==> config.mk <==
export PLATFORM = ihp-sg13g2
export DESIGN_NAME = alu_cmd_issuer
export DESIGN_NICKNAME = d
export VERILOG_FILES = /design/src/rtl/alu_cmd_issuer.sv
export SDC_FILE = /design/constraint.sdc
export NUM_CORES = 1
export LEC_CHECK = 0
export BUFFER_PORTS_ARGS = -buffer_cell sg13g2_buf_2
export CORE_MARGIN = 18
export CORE_UTILIZATION = 32
export DETAILED_ROUTE_END_ITERATION = 6
export PLACE_DENSITY = 0.49
export SETUP_SLACK_MARGIN = 0.5
export SLEW_MARGIN = 40
export SYNTH_ARGS = -nofsm -noshare
export SYNTH_HDL_FRONTEND = slang
export SYNTH_SLANG_ARGS = --single-unit
export TNS_END_PERCENT = 20
==> constraint.sdc <==
create_clock -name clk -period 2.4 [get_ports clk]
set_clock_uncertainty 0.15 [all_clocks]
set_input_delay 0.36 -clock clk [delete_from_list [all_inputs] [get_ports clk]]
set_output_delay 0.36 -clock clk [all_outputs]
set_load 0.1 [all_outputs]
==> src/rtl/alu_cmd_issuer.sv <==
// Command FIFO and response register in front of a combinational ALU.
// Define ALU_ISSUER_OPCOUNT_EN to build the saturating per-opcode hit counters.
module alu_cmd_issuer #(
  parameter int DEPTH = 4,
  parameter int CNT_W = 16
) (
  input  logic               clk,
  input  logic               rst,
  input  logic               cmd_valid,
  output logic               cmd_ready,
  input  logic [2:0]         cmd_op,
  input  logic [31:0]        cmd_a,
  input  logic [31:0]        cmd_b,
  output logic [2:0]         alu_op,
  output logic [31:0]        alu_a,
  output logic [31:0]        alu_b,
  input  logic [31:0]        alu_y,
  input  logic               alu_z,
  input  logic               alu_n,
  input  logic               alu_c,
  input  logic               alu_v,
  output logic               rsp_valid,
  input  logic               rsp_ready,
  output logic [31:0]        rsp_y,
  output logic [3:0]         rsp_flags,
  output logic [2:0]         rsp_op,
  output logic               rsp_err,
  output logic               busy,
  input  logic               cnt_clr,
  output logic [6*CNT_W-1:0] op_hits
);
  localparam int AW = $clog2(DEPTH);

  typedef struct packed {
    logic [2:0]  op;
    logic [31:0] a;
    logic [31:0] b;
  } cmd_t;

  cmd_t        mem_q [DEPTH];
  logic [AW:0] wr_ptr_q, rd_ptr_q;
  logic        empty, full, push, issue, legal;
  cmd_t        head;

  logic        rsp_valid_q, rsp_valid_d;
  logic [31:0] rsp_y_q, rsp_y_d;
  logic [3:0]  rsp_flags_q, rsp_flags_d;
  logic [2:0]  rsp_op_q, rsp_op_d;
  logic        rsp_err_q, rsp_err_d;

  // The extra pointer MSB separates full (wrap bits differ) from empty.
  assign empty = (wr_ptr_q == rd_ptr_q);
  assign full  = (wr_ptr_q[AW] != rd_ptr_q[AW]) &&
                 (wr_ptr_q[AW-1:0] == rd_ptr_q[AW-1:0]);

  assign cmd_ready = !full;
  assign push      = cmd_valid && !full;
  assign issue     = !empty && (!rsp_valid_q || rsp_ready);

  assign head   = mem_q[rd_ptr_q[AW-1:0]];
  assign legal  = (head.op <= 3'd5);
  assign alu_op = empty ? 3'd0  : head.op;
  assign alu_a  = empty ? 32'd0 : head.a;
  assign alu_b  = empty ? 32'd0 : head.b;

  // NOTE: payload storage has no reset; only the pointers decide what is valid.
  always_ff @(posedge clk) begin
    if (push) mem_q[wr_ptr_q[AW-1:0]] <= '{op: cmd_op, a: cmd_a, b: cmd_b};
  end

  always_comb begin
    // NOTE: every output of this block gets a default first, so no latch is inferred.
    rsp_valid_d = rsp_valid_q;
    rsp_y_d     = rsp_y_q;
    rsp_flags_d = rsp_flags_q;
    rsp_op_d    = rsp_op_q;
    rsp_err_d   = rsp_err_q;
    if (issue) begin
      rsp_valid_d = 1'b1;
      rsp_y_d     = legal ? alu_y : 32'd0;
      rsp_flags_d = legal ? {alu_z, alu_n, alu_c, alu_v} : 4'd0;
      rsp_op_d    = head.op;
      rsp_err_d   = !legal;
    end else if (rsp_ready) begin
      rsp_valid_d = 1'b0;
    end
  end

  // NOTE: state registers use non-blocking assignments so every flop samples pre-edge values.
  always_ff @(posedge clk or posedge rst) begin
    if (rst) begin
      wr_ptr_q    <= '0;
      rd_ptr_q    <= '0;
      rsp_valid_q <= 1'b0;
      rsp_y_q     <= '0;
      rsp_flags_q <= '0;
      rsp_op_q    <= '0;
      rsp_err_q   <= 1'b0;
    end else begin
      if (push)  wr_ptr_q <= wr_ptr_q + 1'b1;
      if (issue) rd_ptr_q <= rd_ptr_q + 1'b1;
      rsp_valid_q <= rsp_valid_d;
      rsp_y_q     <= rsp_y_d;
      rsp_flags_q <= rsp_flags_d;
      rsp_op_q    <= rsp_op_d;
      rsp_err_q   <= rsp_err_d;
    end
  end

  assign rsp_valid = rsp_valid_q;
  assign rsp_y     = rsp_y_q;
  assign rsp_flags = rsp_flags_q;
  assign rsp_op    = rsp_op_q;
  assign rsp_err   = rsp_err_q;
  assign busy      = !empty || rsp_valid_q;

`ifdef ALU_ISSUER_OPCOUNT_EN
  logic [CNT_W-1:0] cnt_q [6];

  // Clear wins over a same-edge increment; counters stick at all-ones.
  always_ff @(posedge clk or posedge rst) begin
    if (rst) begin
      for (int k = 0; k < 6; k++) cnt_q[k] <= '0;
    end else if (cnt_clr) begin
      for (int k = 0; k < 6; k++) cnt_q[k] <= '0;
    end else if (issue && legal) begin
      for (int k = 0; k < 6; k++) begin
        if (head.op == 3'(k) && cnt_q[k] != '1) cnt_q[k] <= cnt_q[k] + 1'b1;
      end
    end
  end

  always_comb begin
    op_hits = '0;
    for (int k = 0; k < 6; k++) op_hits[k*CNT_W +: CNT_W] = cnt_q[k];
  end
`else
  logic unused_cnt_clr;
  assign unused_cnt_clr = cnt_clr;
  assign op_hits        = '0;
`endif

endmodule

==> ihp-sg13g2_excerpts/config.mk <==
# From ihp-sg13g2/config.mk (excerpt)
# A value set with ?= is a default, which the design's own settings replace.
export DONT_USE_CELLS += \
sg13g2_lgcp_1 \
sg13g2_sighold \
sg13g2_slgcp_1 \
sg13g2_dfrbp_2
export CORE_MARGIN ?= 17.5
export PLACE_DENSITY ?= 0.65
export MIN_ROUTING_LAYER    ?= Metal2
export MAX_ROUTING_LAYER    ?= Metal5
==> ihp-sg13g2_excerpts/tech.lef <==
# From ihp-sg13g2/lef/sg13g2_tech.lef (excerpt)
LAYER Metal2
  TYPE ROUTING ;
  DIRECTION VERTICAL ;
  PITCH 0.48 ;
  WIDTH 0.20 ;
END Metal2
LAYER Metal3
  TYPE ROUTING ;
  DIRECTION HORIZONTAL ;
  PITCH 0.42 ;
  WIDTH 0.20 ;
END Metal3
LAYER Metal4
  TYPE ROUTING ;
  DIRECTION VERTICAL ;
  PITCH 0.48 ;
  WIDTH 0.20 ;
END Metal4
LAYER Metal5
  TYPE ROUTING ;
  DIRECTION HORIZONTAL ;
  PITCH 0.42 ;
  WIDTH 0.20 ;
END Metal5
# From ihp-sg13g2/lef/sg13g2_stdcell.lef (excerpt)
SITE CoreSite
  CLASS CORE ;
  SIZE 0.48 BY 3.78 ;
END CoreSite
==> ihp-sg13g2_excerpts/setRC.tcl <==
# From ihp-sg13g2/setRC.tcl (excerpt)
# kohm/um and pF/um, for estimates until the routed wires are extracted.
set_layer_rc -layer Metal2 -resistance 2.53519E-03 -capacitance 1.69121E-04
set_layer_rc -layer Metal3 -resistance 1.54329E-03 -capacitance 1.82832E-04
set_layer_rc -layer Metal4 -resistance 6.31424E-04 -capacitance 1.66454E-04
set_layer_rc -layer Metal5 -resistance 6.84051E-04 -capacitance 8.57431E-05
set_wire_rc -signal -resistance 2.07259E-03 -capacitance 1.73072E-04
set_wire_rc -clock -resistance 2.48603E-03 -capacitance 1.44812E-04
==> ihp-sg13g2_excerpts/cells.lib <==
/* Excerpt of the cell library that the flow read, with its values unchanged. It holds, for a
   selection of cell families, the type with the most total area after synthesis of run 1. Some
   cells of the worst setup path after synthesis of run 1 are included. Delay tables are given for
   some arcs of that path, cut to the rows and columns near its slews and loads. Of an arc's
   conditions, only those that set its delay on the path are kept. Everything else is left out. */
/* ihp-sg13g2/lib/sg13g2_stdcell_typ_1p20V_25C.lib */
library (sg13g2_stdcell_typ_1p20V_25C) {
  delay_model : table_lookup;
  capacitive_load_unit (1,pf);
  leakage_power_unit : "1pW";
  time_unit : "1ns";
  voltage_unit : "1V";
  nom_temperature : 25;
  nom_voltage : 1.2;
  operating_conditions (sg13g2_stdcell_typ_1p20V_25C) {
    process : 1;
    temperature : 25;
    voltage : 1.2;
  }
  lu_table_template (TIMING_DELAY_7x7ds1) {
    variable_1 : input_net_transition;
    variable_2 : total_output_net_capacitance;
  }
  cell (sg13g2_and2_1) {
    area : 9.072;
    cell_leakage_power : 137.61;
    pin (X) {
      direction : "output";
      function : "(A*B)";
      timing () {
        related_pin : "B";
        timing_sense : positive_unate;
        timing_type : combinational;
        cell_fall (TIMING_DELAY_7x7ds1) {
          index_1 ("0.0186, 0.0966");
          index_2 ("0.039, 0.0648, 0.108");
          values ( \
            "0.153018, 0.210706, 0.306659", \
            "0.190214, 0.247848, 0.344" \
          );
        }
      }
    }
    pin (A) {
      direction : "input";
      capacitance : 0.00254256;
      rise_capacitance : 0.00254437;
      fall_capacitance : 0.00254074;
    }
    pin (B) {
      direction : "input";
      capacitance : 0.00253612;
      rise_capacitance : 0.0025895;
      fall_capacitance : 0.00248274;
    }
  }
  cell (sg13g2_buf_1) {
    area : 7.2576;
    cell_leakage_power : 110.317;
    pin (X) {
      direction : "output";
      function : "A";
    }
    pin (A) {
      direction : "input";
      capacitance : 0.00226339;
      rise_capacitance : 0.00229273;
      fall_capacitance : 0.00223405;
    }
  }
  cell (sg13g2_buf_4) {
    area : 14.5152;
    pin (X) {
      direction : "output";
      function : "A";
      timing () {
        related_pin : "A";
        timing_sense : positive_unate;
        timing_type : combinational;
        cell_rise (TIMING_DELAY_7x7ds1) {
          index_1 ("0.0186, 0.0966, 0.174");
          index_2 ("0.001, 0.0936");
          values ( \
            "0.0708627, 0.146472", \
            "0.112562, 0.189354", \
            "0.142069, 0.221334" \
          );
        }
      }
    }
    pin (A) {
      direction : "input";
      capacitance : 0.00370215;
      rise_capacitance : 0.0038592;
      fall_capacitance : 0.00354511;
    }
  }
  cell (sg13g2_dfrbpq_1) {
    area : 48.9888;
    cell_leakage_power : 510.516;
    pin (Q) {
      direction : "output";
      function : "IQ";
      timing () {
        related_pin : "CLK";
        timing_sense : non_unate;
        timing_type : rising_edge;
        cell_rise (TIMING_DELAY_7x7ds1) {
          index_1 ("0.0186, 0.0966");
          index_2 ("0.001, 0.0234");
          values ( \
            "0.156312, 0.221556", \
            "0.193883, 0.259702" \
          );
        }
      }
    }
    pin (CLK) {
      direction : "input";
      capacitance : 0.00276968;
      rise_capacitance : 0.00296935;
      fall_capacitance : 0.00253673;
    }
    pin (D) {
      direction : "input";
      capacitance : 0.00141962;
      rise_capacitance : 0.00140953;
      fall_capacitance : 0.00142972;
    }
    pin (RESET_B) {
      direction : "input";
      capacitance : 0.00508666;
      rise_capacitance : 0.00509659;
      fall_capacitance : 0.00507838;
    }
    ff (IQ,IQN) {
      clear : "RESET_B'";
      clocked_on : "CLK";
      next_state : "D";
    }
  }
  cell (sg13g2_mux2_1) {
    area : 18.144;
    cell_leakage_power : 246.339;
    pin (X) {
      direction : "output";
      function : "(!S*A0)+(S*A1)";
    }
    pin (A0) {
      direction : "input";
      capacitance : 0.00278055;
      rise_capacitance : 0.00282301;
      fall_capacitance : 0.00273808;
    }
    pin (A1) {
      direction : "input";
      capacitance : 0.00288461;
      rise_capacitance : 0.0029269;
      fall_capacitance : 0.00284232;
    }
    pin (S) {
      direction : "input";
      capacitance : 0.00505031;
      rise_capacitance : 0.00509659;
      fall_capacitance : 0.00500403;
    }
  }
  cell (sg13g2_mux4_1) {
    area : 38.1024;
    pin (X) {
      direction : "output";
      function : "(A0*(!S0*!S1))+(A1*(S0*!S1))+(A2*(!S0*S1))+(A3*(S0*S1))";
      timing () {
        related_pin : "S0";
        timing_sense : negative_unate;
        timing_type : combinational;
        when : "(A2 * !A3 * S1)";
        cell_fall (TIMING_DELAY_7x7ds1) {
          index_1 ("0.0966, 0.174, 0.3294, 0.6408");
          index_2 ("0.001, 0.0234");
          values ( \
            "0.234428, 0.315231", \
            "0.259685, 0.3404", \
            "0.296848, 0.377372", \
            "0.352369, 0.433161" \
          );
        }
      }
    }
    pin (A0) {
      direction : "input";
      capacitance : 0.0027824;
      rise_capacitance : 0.00282588;
      fall_capacitance : 0.00273892;
    }
    pin (A1) {
      direction : "input";
      capacitance : 0.00275974;
      rise_capacitance : 0.00280055;
      fall_capacitance : 0.00271894;
    }
    pin (A2) {
      direction : "input";
      capacitance : 0.00278105;
      rise_capacitance : 0.0028228;
      fall_capacitance : 0.0027393;
    }
    pin (A3) {
      direction : "input";
      capacitance : 0.00284281;
      rise_capacitance : 0.00288339;
      fall_capacitance : 0.00280222;
    }
    pin (S0) {
      direction : "input";
      capacitance : 0.00824878;
      rise_capacitance : 0.00983066;
      fall_capacitance : 0.0066669;
    }
    pin (S1) {
      direction : "input";
      capacitance : 0.00501805;
      rise_capacitance : 0.0050733;
      fall_capacitance : 0.0049628;
    }
  }
  cell (sg13g2_nand4_1) {
    area : 10.8864;
    cell_leakage_power : 91.5718;
    pin (Y) {
      direction : "output";
      function : "!(A*B*C*D)";
    }
    pin (A) {
      direction : "input";
      capacitance : 0.00287103;
      rise_capacitance : 0.00290247;
      fall_capacitance : 0.00283958;
    }
    pin (B) {
      direction : "input";
      capacitance : 0.00301034;
      rise_capacitance : 0.00310698;
      fall_capacitance : 0.00291369;
    }
    pin (C) {
      direction : "input";
      capacitance : 0.00302907;
      rise_capacitance : 0.00313842;
      fall_capacitance : 0.00291972;
    }
    pin (D) {
      direction : "input";
      capacitance : 0.00299934;
      rise_capacitance : 0.00312127;
      fall_capacitance : 0.00287742;
    }
  }
}
# [Use of the excerpt's cells after synthesis of run 1]
[synth_cell_usage] lib_cell="dfrbpq_1" n=315 total_area_um2=15431.5
[synth_cell_usage] lib_cell="mux2_1" n=272 total_area_um2=4935.2
[synth_cell_usage] lib_cell="mux4_1" n=67 total_area_um2=2552.9
[synth_cell_usage] lib_cell="buf_1" n=120 total_area_um2=870.9
[synth_cell_usage] lib_cell="and2_1" n=68 total_area_um2=616.9
[synth_cell_usage] lib_cell="nand4_1" n=37 total_area_um2=402.8
[synth_cell_usage] lib_cell="buf_4" n=15 total_area_um2=217.7
[synth_cell_usage] lib_cell="other types (18)" n=139 total_area_um2=1605.7
[synth_cell_usage] lib_cell="total" n=1033 total_area_um2=26633.6

# [Worst setup path after synthesis of run 1, arc by arc]
# OpenSTA, ideal clock, no wires.
[synth_path_start] path_kind="register to output" launch_clk_at_ns=0.0000
[synth_path_arcs] lib_cell="dfrbpq_1" pins="CLK -> Q" edges="rise -> rise" input_slew_ns=0.0000 load_pF=0.0039 arc_delay_ns=0.1557
[synth_path_arcs] lib_cell="buf_4" pins="A -> X" edges="rise -> rise" input_slew_ns=0.0281 load_pF=0.0445 arc_delay_ns=0.1116
[synth_path_arcs] lib_cell="buf_4" pins="A -> X" edges="rise -> rise" input_slew_ns=0.0607 load_pF=0.0840 arc_delay_ns=0.1617
[synth_path_arcs] lib_cell="buf_2" pins="A -> X" edges="rise -> rise" input_slew_ns=0.0983 load_pF=0.0983 arc_delay_ns=0.2373
[synth_path_arcs] lib_cell="mux4_1" pins="S0 -> X" edges="rise -> fall" input_slew_ns=0.2082 load_pF=0.0025 arc_delay_ns=0.2732
[synth_path_arcs] lib_cell="and2_1" pins="B -> X" edges="fall -> fall" input_slew_ns=0.0397 load_pF=0.1000 arc_delay_ns=0.2990
[synth_capture] t_arrival_ns=1.2384 required_ns=1.8900 setup_slack_ns=0.6516

==> results.txt, run 1 <==
The warning count from the yosys run came out at 1. The clock network is responsible for 13.0% of the overall power. Setup repair after global routing could not meet its margin everywhere. The synthesized design devotes to its leading area cell type 57.9% of total area. The starting utilization of the core area came out at 32.2%. The setup path with the least slack is of type reg -> out. Among all flip-flop cells after synthesis, the most frequent one is sg13g2_dfrbpq_1.

After synthesis, the netlist uses 25 different library cells. The worst setup path is captured at an output pin. Ranked by instance count, the synthesized netlist is headed by sg13g2_dfrbpq_1 (315), sg13g2_mux2_1 (272), sg13g2_buf_1 (120). In this run, post-CTS hold repair placed 0 buffers. The logs give 26600 um2 for the cell area after synthesis and 0 for the hold violation total from the final report. STA puts the critical path data arrival time at 1320 ps. Xor/xnor share of the synthesized area: 0.490%.

Derived from the worst setup path, the maximum achievable clock frequency is 0.546 GHz. After synthesis, the share of cell area in mux cells is 28.1%. Across the run, the number of max-cap violations was 0.

The switching share of power works out to 34.7%. The average instance in the mapped netlist occupies 25.8 um2. The core region is 82700 um2. The logs give 77600 um for the wire length of the first global-routing pass and 57.9% for the fraction of the yosys area taken by sequential cells.

The switching power summed over all nets was 12.3 mW. Dividing total power by cell area gives a power density of 1000 nW/um2. Combinational logic is responsible for 54.1% of the overall power. Total count of max-transition violations in the final report: 0. From bottom edge to top edge, the die measures 324 um. Buffers inserted during clock tree synthesis total 49.

By area, the combinational part of the netlist is dominated by multiplexers. Entering global routing, the biggest net connects 9 pins. For this design the top-level I/O count stands at 314.

The floorplan step defined a die boundary enclosing 105000 um2. At the end of the flow the core is filled with cells to 42.8%. The area of placed instances is 32800 um2, and the number of buffers between clock root and the deepest sink is 3.

The tools report the total routing usage reported by global routing as 6.40%. The routed wire length was 51800 um; the highest net fanout along the worst path was 8. Number of register bits inferred by synthesis: 315. The max-fanout violation count was 0; the half-perimeter wire length of the detailed placement result was 39800 um.

The die outline width came out at 324 um. The run gives 5 as the number of detailed-route iterations in the first pass. Summed over all cells, the static leakage comes to 3280 nW. The number of global-route vias before repair was 9925; the summed negative setup slack over all endpoints was 0 ps. The buffer type at the clock tree root was sg13g2_buf_16. The area fraction in compound gates after synthesis works out to 1.26%.

Across all register-to-register paths, the minimum setup slack is 650 ps. The layout overhead on the synthesized area came out at 32.9%. Sorting the synthesized cells by area gives the leading types as sg13g2_dfrbpq_1 (58%), sg13g2_mux2_1 (19%), sg13g2_mux4_1 (9.6%).

The post-CTS clock slew at the launch and capture registers of the worst setup and hold paths was 30 ps. The number of antenna diodes in the final layout is 0. The count of input and output buffers came out at 216. In the routed design, unresolved DRC markers number 0. The cell count after synthesis came out at 1033. STA classifies the critical path startpoint as a register.

The post-detailed-route via-to-cell ratio works out to 5.31. The flow ran to the end, and the final reports show no timing, DRC or antenna violations. The number of antenna violations at the first check in global routing came out at 0. At the end of the flow, the number of nets in the layout was 1723.

For the pin with the worst max-slew slack, the measured transition is 304 ps. CTS saw 315 sinks. The starting DRC count in detailed routing was 273. The final instance area is 35400 um2. Of all cell types, the one taking the most synthesized area is sg13g2_dfrbpq_1. The internal power of the cells came out at 23.2 mW. The total overflow reported by the global router is 0, and the setup violation total in the final timing report is 0.

In this run the worst hold path is classified as in -> reg. For the number of standard-cell rows in the floorplan, the log shows 76. Clock latency on the worst-skew pair, taken at its later pin, is 270 ps. The per-cell routed wire length was 32.1 um; the share of the cycle needed by the critical path after routing was 76.3%. At the end of routability-driven placement, the weighted congestion stood at 0.568. Number of H-tree levels: 3. The fraction of final layout cells with drive strength greater than 1 was 21.4%.

At the worst endpoint, the required time is 1890 ps. Tap insertion was completed with 0 tapcells. The total number of vias was 8570; the number of routed nets with antenna violations was 0. Registers are responsible for 32.9% of the overall power. TritonCTS built the clock tree. The cell with the most instances after synthesis was sg13g2_dfrbpq_1. The smallest clock period supported by the final layout is computed as 1830 ps.

In this run the tightest slew margin relative to its limit is 87.9%. Of the total synthesized cell area, the portion taken by AND, OR, NAND and NOR gates is 4.35%. The run gives 11.1 mV as the largest voltage drop on the vdd net.
-- metrics by stage --
step                      power (mW)  hold WS [ps]  setup WS, ps  cells
after floorplan                 23.1           116           652   1395
after global placement          30.7           130           419   1560
after detailed placement        30.7           129           348   1560
after CTS                       35.7          43.6           493   1614
after global routing            36.8          42.2           421   1614
final                           35.5           105           569   1614
-- per-layer routing --
metal / track usage (%) / wire (um) / vias up
Metal5: 0 / 0 / -
Metal4: 0 / 161 / 0
Metal3: 11.4 / 25500 / 27
Metal2: 14.5 / 26200 / 3843
Metal1: - / - / 4700
-- placed cells by master, fill, tap and decap left out, types with 2 or more instances in the layout --
cell,count
sg13g2_and2_1,42
sg13g2_and2_2,26
sg13g2_buf_1,76
sg13g2_buf_16,118
sg13g2_buf_2,171
sg13g2_buf_4,14
sg13g2_buf_8,11
sg13g2_dfrbpq_1,311
sg13g2_dfrbpq_2,4
sg13g2_inv_1,41
sg13g2_mux2_1,272
sg13g2_mux4_1,67
sg13g2_nand2_1,2
sg13g2_nand2b_1,3
sg13g2_nand4_1,37
sg13g2_nor3_1,2
sg13g2_o21ai_1,37
sg13g2_tiehi,268
sg13g2_tielo,96
sg13g2_xnor2_1,3
sg13g2_xor2_1,6
-- kinds of logic after synthesis --
group,Yosys count
mux,339
other cells,2
xor+xnor,9
flops,315
buf+inv,212
compound gates,37
simple gates,119
-- area by class of cell --
type,instances,area (um2)
timing repair buffer,340,5650
inverter,41,223
sequential,315,15400
tie,364,2640
fill,4693,47300
clock buffer,50,2270
multi-input combinational,504,9170
-- state kept, by name (all words and copies together), names as in the netlist --
name,count
rsp_op,3
rsp_flags,4
rsp_y,32
rd_ptr_q,3
mem_q,268
rsp_valid,1
rsp_err,1
wr_ptr_q,3
-- critical path: stages, from the launching register on --
cell	delay (ps)
sg13g2_dfrbpq_2	220
sg13g2_buf_8	110
sg13g2_buf_8	100
sg13g2_buf_8	110
sg13g2_mux4_1	270
sg13g2_and2_2	130
sg13g2_buf_16	90
-- final timing paths --
| path | start | endpoint | cells after the start |
|---|---|---|---|
| min reg2reg | wr_ptr_q[2] | wr_ptr_q[2] | 1 |
| min in group asynchronous | rst | rsp_y[15] | 2 |
| min | alu_y[5] | rsp_y[5] | 3 |
| max reg2reg | rd_ptr_q[1] | mem_q[0][60] | 7 |
| max in group asynchronous | rst | wr_ptr_q[1] | 4 |
| max | rd_ptr_q[0] | alu_a[14] | 6 |
-- timing repair --
action                                 CTS  global route
gates resized for setup                 65            19
setup buffers                            4             0
endpoints found under the hold margin    0             0
pin swaps                                1             0
setup endpoints to repair              102            96
-- power by group through the flow --
stage | registers, mW | logic [mW] | clock network [mW]
global placement | 11.7 | 19.0 | 0
CTS | 11.7 | 19.3 | 4.71
detailed placement | 11.8 | 19.0 | 0
finish | 11.7 | 19.2 | 4.63
floorplan | 12.5 | 10.6 | 0
global route | 11.9 | 20.0 | 4.90
Note: power is estimated with default switching activity, not from simulation.
==> run 2, diff against run 1 <==
clock period = 1.7 ns   (was 2.4 ns; I/O delays follow)
==> results.txt, run 2 (synthesis results as in run 1) <==
The area taken by flip-flops and latches was 15400 um2 (about the same). The tools report the buffer type at the clock tree root as sg13g2_buf_16 (unchanged). Wire length of the first global-routing pass: 79900 um (was 77600 um).

The final cell count without fillers was 1739 (was 1614); the ratio of total power to cell area was 1350 nW/um2 (was 1000 nW/um2). Commonest cells after routing, fill and taps aside: sg13g2_dfrbpq_1 (309), sg13g2_mux2_1 (272), sg13g2_tiehi (268) (was sg13g2_dfrbpq_1 (311), sg13g2_mux2_1 (272), sg13g2_tiehi (268)). The post-CTS clock slew at the launch and capture registers of the worst setup and hold paths was 20 ps (was 30 ps); the number of standard-cell rows in the floorplan was 76 (unchanged). Cell class contributing the biggest share of worst-path delay: buffers and inverters (unchanged). For the number of H-tree levels, the log shows 3 (unchanged).

The post-layout minimum cycle time is 1690 ps. Static leakage power: 3120 nW (was 3280 nW). Setup repair after global routing could not meet its margin everywhere.

The total overflow reported by the global router came out at 0 (unchanged). Based on the critical path, the design can be clocked at up to 0.592 GHz. The antenna cell count was 0 (unchanged).

The die outline area is 105000 um2 (unchanged), and the combined buffer and inverter count along the critical path is 5 (was 4). The hold violation total from the final report came out at 0 (unchanged). The transition time of the tightest slew-check pin works out to 240 ps (was 304 ps). For the worst setup margin, the log shows 10.7 ps (was 569 ps).

The summed negative setup slack over all endpoints was 0 ps (unchanged); the total routing usage reported by global routing was 6.57% (was 6.40%). For the worst slack after detailed placement, the log shows -5.20 ps (was 348 ps). Per-cell routed wire length: 30.8 um (was 32.1 um). The total number of vias came out at 9166 (was 8570). The tools report the number of buffers created by CTS as 49 (unchanged). The clock latency on the worst-skew pair was 270 ps (about the same).

The run finished with clean final reports. Layout overhead on the synthesized area: 49.2% (was 32.9%). The total count of max-transition violations in the final report was 0 (unchanged). For the largest voltage drop on the vdd net, the log shows 27.0 mV (was 11.1 mV). The total of max-cap violations is 0 (unchanged), and the number of buffers between clock root and the deepest sink is 3 (unchanged). The highest net fanout along the worst path is 8 (unchanged). TritonCTS built the clock tree.

The number of detailed-route iterations in the first pass was 4 (was 5); the starting DRC count in detailed routing was 259 (was 273). For the cell count after placement, the log shows 1572 (was 1560). The critical path start-end classification is reg -> out (unchanged). For the tightest slew margin relative to the limit, the log shows 90.4% (was 87.9%). Leading cell type in the layout, fill and taps excluded: sg13g2_dfrbpq_1 (unchanged). The standard cell with the maximum stage delay on the critical path is sg13g2_dfrbpq_2 (was sg13g2_mux4_1).

The count of input and output buffers is 216 (unchanged). The run gives 4434 (was 4693) as the number of fillers in the final layout. The post-detailed-route via-to-cell ratio is 5.27 (was 5.31), and the highest cell delay on the worst timing path is 230 ps (was 270 ps).

The power consumption is 53.5 mW (was 35.5 mW). Starting utilization of the core area: 32.2% (unchanged). Of the available clock period, the critical path in the final layout requires 99.4%.

Die outline width: 324 um (unchanged). For the number of antenna violations at the first check in global routing, the log shows 0 (unchanged). Most repeated library cell on the critical path: sg13g2_buf_16 (was sg13g2_buf_8). The core outline area is 82700 um2 (unchanged). The data arrival at the endpoint of the critical path was 1280 ps (was 1320 ps).

The run gives 9 (unchanged) as the maximum number of pins on one net before global-route repair. The number of top-level pins is 314 (unchanged), and the max-fanout violation count is 0 (unchanged). The type of destination of the critical path was an output pin (unchanged). The class of the worst hold path is in -> reg (unchanged). For the half-perimeter wire length of the detailed placement result, the log shows 39800 um (about the same). The flip-flop count of the largest register, all copies and words added works out to 268 (unchanged).

The worst path required time was 1290 ps (was 1890 ps). The clock sink count was 315 (unchanged). The logs give 48.0% (was 42.8%) for the share of the core filled with cells and 9280 um2 (was 9170 um2) for the combined area of the multi-input logic cells.

The routed wire length was 53500 um (was 51800 um). The run gives 10419 (was 9925) as the number of global-route vias before repair. The setup violation total in the final timing report was 0 (unchanged). Critical path, cell by cell: xnor2_1, nand3b_1, buf_4, buf_16, buf_16, buf_16, and2_2, buf_16 (was buf_8, buf_8, buf_8, mux4_1, and2_2, buf_16). The DRC violation count after routing is 0 (unchanged), and the final layout net count is 1848 (was 1723). The sort of element at the start of the critical path is a register (unchanged). The die height works out to 324 um (unchanged).

The tools report the number of routed nets with antenna violations as 0 (unchanged). The fraction of final layout cells with drive strength greater than 1 is 27.0% (was 21.4%), and the final RePlAce weighted congestion is 0.551 (was 0.568). The number of well taps came out at 0 (unchanged).
[run 2: changes by cell type in the layout (fill, tap and decap cells not counted), moves of 8 or more]
cell | previous run | this run
sg13g2_and2_1 | 42 | 0
sg13g2_and2_2 | 26 | 68
sg13g2_buf_1 | 76 | 40
sg13g2_dlygate4sd3_1 | 0 | 89
sg13g2_buf_2 | 171 | 163
sg13g2_buf_8 | 11 | 33
sg13g2_buf_16 | 118 | 175
[run 2: cell type report]
type	count	share of cell area (%)
multi-input cells	504	23.3
flip-flops and latches	315	38.9
tie cells	364	6.65
inverters	41	0.571
repair buffers	465	24.9
clock buffers	50	5.71
[run 2: path summary, 6_finish.rpt]
kind,from,slack (ps),depth (start not counted),end
worst min register to register,wr_ptr_q[2],130,1,wr_ptr_q[2]
worst min-delay path,cmd_a[15],60,2,mem_q[2][47]
worst max register to register,rd_ptr_q[0],90,9,mem_q[2][48]
worst max-delay path,rd_ptr_q[0],10,8,alu_b[2]
min in group asynchronous,rst,110,2,rsp_err
max in group asynchronous,rst,900,4,wr_ptr_q[2]
[run 2: per-stage QoR]
| step | area (um2) | hold WS, ps |
|---|---|---|
| floorplan | 29500 | 116 |
| global placement | 33400 | 129 |
| detailed placement | 33400 | 135 |
| CTS | 39300 | 0.491 |
| global route | 39700 | 0.215 |
| finish | 39700 | 56.0 |
[run 2: what timing repair did]
action / in CTS / in global routing
endpoints found under the setup margin: 383 / 385
gates resized for setup: 213 / 34
setup buffers: 15 / 13
hold buffers: 87 / 2
pin swaps: 17 / 15
endpoints found under the hold margin: 171 / 2
cloned: 0 / 0
[run 2: power by group]
| part | internal (mW) | switching, mW |
|---|---|---|
| Sequential | 15.3 | 1.21 |
| Combinational | 16.1 | 14.4 |
| Clock | 4.28 | 2.23 |
| Total | 35.6 | 17.9 |
[run 2: worst register-to-register path, stage by stage, from the launching register on]
cell             delay [ps]
sg13g2_dfrbpq_2         230
sg13g2_buf_1            100
sg13g2_xor2_1           120
sg13g2_nor3_2            80
sg13g2_buf_1            100
sg13g2_nor4_2           180
sg13g2_buf_4            190
sg13g2_buf_16           100
sg13g2_buf_16            90
sg13g2_mux2_1           150
[run 2: layer usage]
layer	global-route usage, %	part of all wire [%]	routed length, um	up-vias
Metal1	-	-	-	4964
Metal2	15.3	52	27900	4159
Metal3	11.3	48	25400	43
Metal4	0	0.30	163	0
Metal5	0	0	0	-
==> run 3, diff against run 2 <==
CTS_BUF_LIST = sg13g2_buf_4   (was not set)
GPL_TIMING_DRIVEN = 0   (was not set)
TNS_END_PERCENT = 10   (was 20)
==> results.txt, run 3 (synthesis results as in run 1) <==
The amount of wire on Metal3 after detailed routing was 28900 um (was 25400 um); the per-cell routed wire length was 32.0 um (was 30.8 um). The post-layout minimum cycle time came out at 2110 ps (was 1690 ps). The number of fillers in the final layout was 4437 (was 4434). The class of the worst hold path was in -> reg (unchanged). The highest net fanout along the worst path was 8 (unchanged). Total routing usage reported by global routing: 7.53% (was 6.57%). For the number of top-level pins, the log shows 314 (unchanged).

TritonCTS built the clock tree. The number of antenna violations at the first check in global routing was 0 (unchanged). The number of detailed-route iterations in the first pass is 4 (unchanged). The transition time of the tightest slew-check pin is 318 ps (was 240 ps), and the die outline width is 324 um (unchanged). The final reports fail on hold timing, fanout limit, setup timing. The share of the cycle needed by the critical path after routing is 124% (was 99.4%), and the layout overhead on the synthesized area is 51.8% (was 49.2%). The number of buffers between clock root and the deepest sink came out at 3 (unchanged). The final-layout worst hold slack is -30.8 ps (was 56.0 ps). Die outline area: 105000 um2 (unchanged). The maximum number of pins on one net before global-route repair is 17 (was 9). The run gives 0 (unchanged) as the DRC violation count after routing. The static leakage power is 3070 nW (was 3120 nW), and the starting DRC count in detailed routing is 332 (was 259). Critical path start-end classification: reg -> out (unchanged). The final RePlAce weighted congestion is 0.553 (was 0.551). The setup violation total in the final timing report is 117 (was 0). The startpoint of the worst register-to-register path is rd_ptr_q[1] (was rd_ptr_q[0]). The total count of max-transition violations in the final report is 0 (unchanged). Number of well taps: 0 (unchanged).

The tools report the hold violation total from the final report as 1 (was 0). The number of H-tree levels was 4 (was 3); the data arrival at the endpoint of the critical path was 1710 ps (was 1280 ps). The half-perimeter wire length of the detailed placement result was 44600 um (was 39800 um). The worst path required time came out at 1290 ps (about the same). The logs give 0 (unchanged) for the total overflow reported by the global router and 61200 um (was 53500 um) for the routed wire length. The run gives 377 um (was 163 um) as the routed wire length on Metal4. The final instance area is 40400 um2 (was 39700 um2).

For the wire length of the first global-routing pass, the log shows 89900 um (was 79900 um). The run gives 31900 um (was 27900 um) as the Metal2 layer wirelength in the final routing. The buffer type at the clock tree root is sg13g2_buf_4 (was sg13g2_buf_16). Final layout net count: 1995 (was 1848). The run gives 11230 (was 10419) as the number of global-route vias before repair. The highest metal layer used by the detailed router is Metal4 (unchanged).

Total of max-cap violations: 0 (unchanged). Commonest cells after routing, fill and taps aside: sg13g2_dfrbpq_1 (273), sg13g2_mux2_1 (272), sg13g2_tiehi (268) (was sg13g2_dfrbpq_1 (309), sg13g2_mux2_1 (272), sg13g2_tiehi (268)). The starting utilization of the core area is 32.2% (unchanged), and the flip-flop count of the largest register, all copies and words added is 268 (unchanged). The number of hold buffers added after cts is 105 (was 87).

The count of input and output buffers works out to 216 (unchanged). Post-detailed-route via-to-cell ratio: 5.13 (was 5.27). The run gives 87.3% (was 90.4%) as the tightest slew margin relative to the limit.

The post-CTS clock slew at the launch and capture registers of the worst setup and hold paths came out at 50 ps (was 20 ps). The flow ran to the end, but the final reports show violations. The largest voltage drop on the vdd net came out at 19.1 mV (was 27.0 mV). The type of destination of the critical path is an output pin (unchanged). The leading cell type in the layout, fill and taps excluded is sg13g2_dfrbpq_1 (unchanged).

The tools report the share of the core filled with cells as 48.9% (was 48.0%). The worst setup margin came out at -412 ps (was 10.7 ps). The die height was 324 um (unchanged). The ratio of total power to cell area is 1250 nW/um2 (was 1350 nW/um2). Startpoint of the worst hold path: cmd_valid (was cmd_a[15]). The logs give 315 (unchanged) for the clock sink count and 78 (was 49) for the number of buffers created by CTS. The max-fanout violation count was 1 (was 0); the clock latency on the worst-skew pair was 460 ps (was 270 ps). The source of the critical timing path was rd_ptr_q[0] (unchanged). Setup repair after global routing could not meet its margin everywhere. The number of routed nets with antenna violations was 0 (unchanged). The total number of vias is 9824 (was 9166), and the fraction of final layout cells with drive strength greater than 1 is 28.7% (was 27.0%). Number of standard-cell rows in the floorplan: 76 (unchanged). Area of placed instances: 32000 um2 (was 33400 um2). The run gives 0 (unchanged) as the antenna cell count.

Sort of element at the start of the critical path: a register (unchanged). The core outline area came out at 82700 um2 (unchanged). Fmax: 0.473 GHz (was 0.592 GHz).
==> run 3: cell types whose count changed in the layout (fill, tap and decap cells not counted), moves of 40 or more <==
| cell | before | now |
|---|---|---|
| sg13g2_buf_4 | 15 | 104 |
| sg13g2_buf_2 | 163 | 123 |
| sg13g2_buf_8 | 33 | 80 |
| sg13g2_buf_1 | 40 | 132 |
| sg13g2_buf_16 | 175 | 120 |
==> run 3: through the flow <==
| stage | power [mW] | hold WS (ps) | cells | setup slack [ps] | TNS (ps) |
|---|---|---|---|---|---|
| floorplan | 33.3 | 116 | 1395 | 310 | 0 |
| global placement | 37.6 | 130 | 1611 | -154 | -4580 |
| detailed placement | 38.2 | 131 | 1686 | -1230 | -133350 |
| CTS | 49.5 | -87.5 | 1905 | -528 | -37020 |
| global route | 52.6 | -113 | 1914 | -613 | -47870 |
| finish | 50.6 | -30.8 | 1914 | -412 | -27820 |
==> run 3: final cells by class <==
type	count	area (um2)	area share, %
timing repair buffer	412	8870	21.9
clock inverter	26	165	0.408
buffer	171	2590	6.40
sequential	315	15500	38.4
multi-input combinational	504	9250	22.9
inverter	41	225	0.557
tie	364	2640	6.54
clock buffer	81	1180	2.91
==> run 3: worst paths after layout <==
path                                endpoint  slack, ps  depth (start not counted)
worst min register to register   wr_ptr_q[2]        140                          1
worst min-delay path             wr_ptr_q[1]        -30                          4
max in group asynchronous           rsp_y[6]        690                          5
worst max-delay path               alu_b[12]       -410                         12
min in group asynchronous        rd_ptr_q[1]        120                          3
worst max register to register  mem_q[0][60]        -80                         11
==> run 3: power breakdown <==
group          switching (mW)  internal, mW  total [mW]
Sequential               1.43          15.3        16.7
Clock                    1.98          1.81        3.79
Combinational            14.5          15.6        30.1
==> run 3: repair_timing <==
item                       CTS  global route
gates resized for setup    506            62
setup endpoints to repair  424           424
setup buffers                7             9
pin swaps                   15            32
hold endpoints to repair   307             1
==> run 3: critical path, stage by stage (launching register included) <==
cell and delay, ps:
sg13g2_dfrbpq_2 190, sg13g2_buf_8 70, sg13g2_buf_16 70, sg13g2_xnor2_1 90, sg13g2_nand3b_1 110, sg13g2_buf_4 110, sg13g2_buf_16 80, sg13g2_buf_16 70
sg13g2_buf_16 90, sg13g2_buf_8 80, sg13g2_buf_8 80, sg13g2_and2_2 110, sg13g2_buf_16 100
==> run 3: per-layer routing <==
layer,GRT usage (%),up-vias
Metal2,17.5,4454
Metal1,-,5298
Metal3,13.0,72
Metal4,0.0241,0
Metal5,0,-
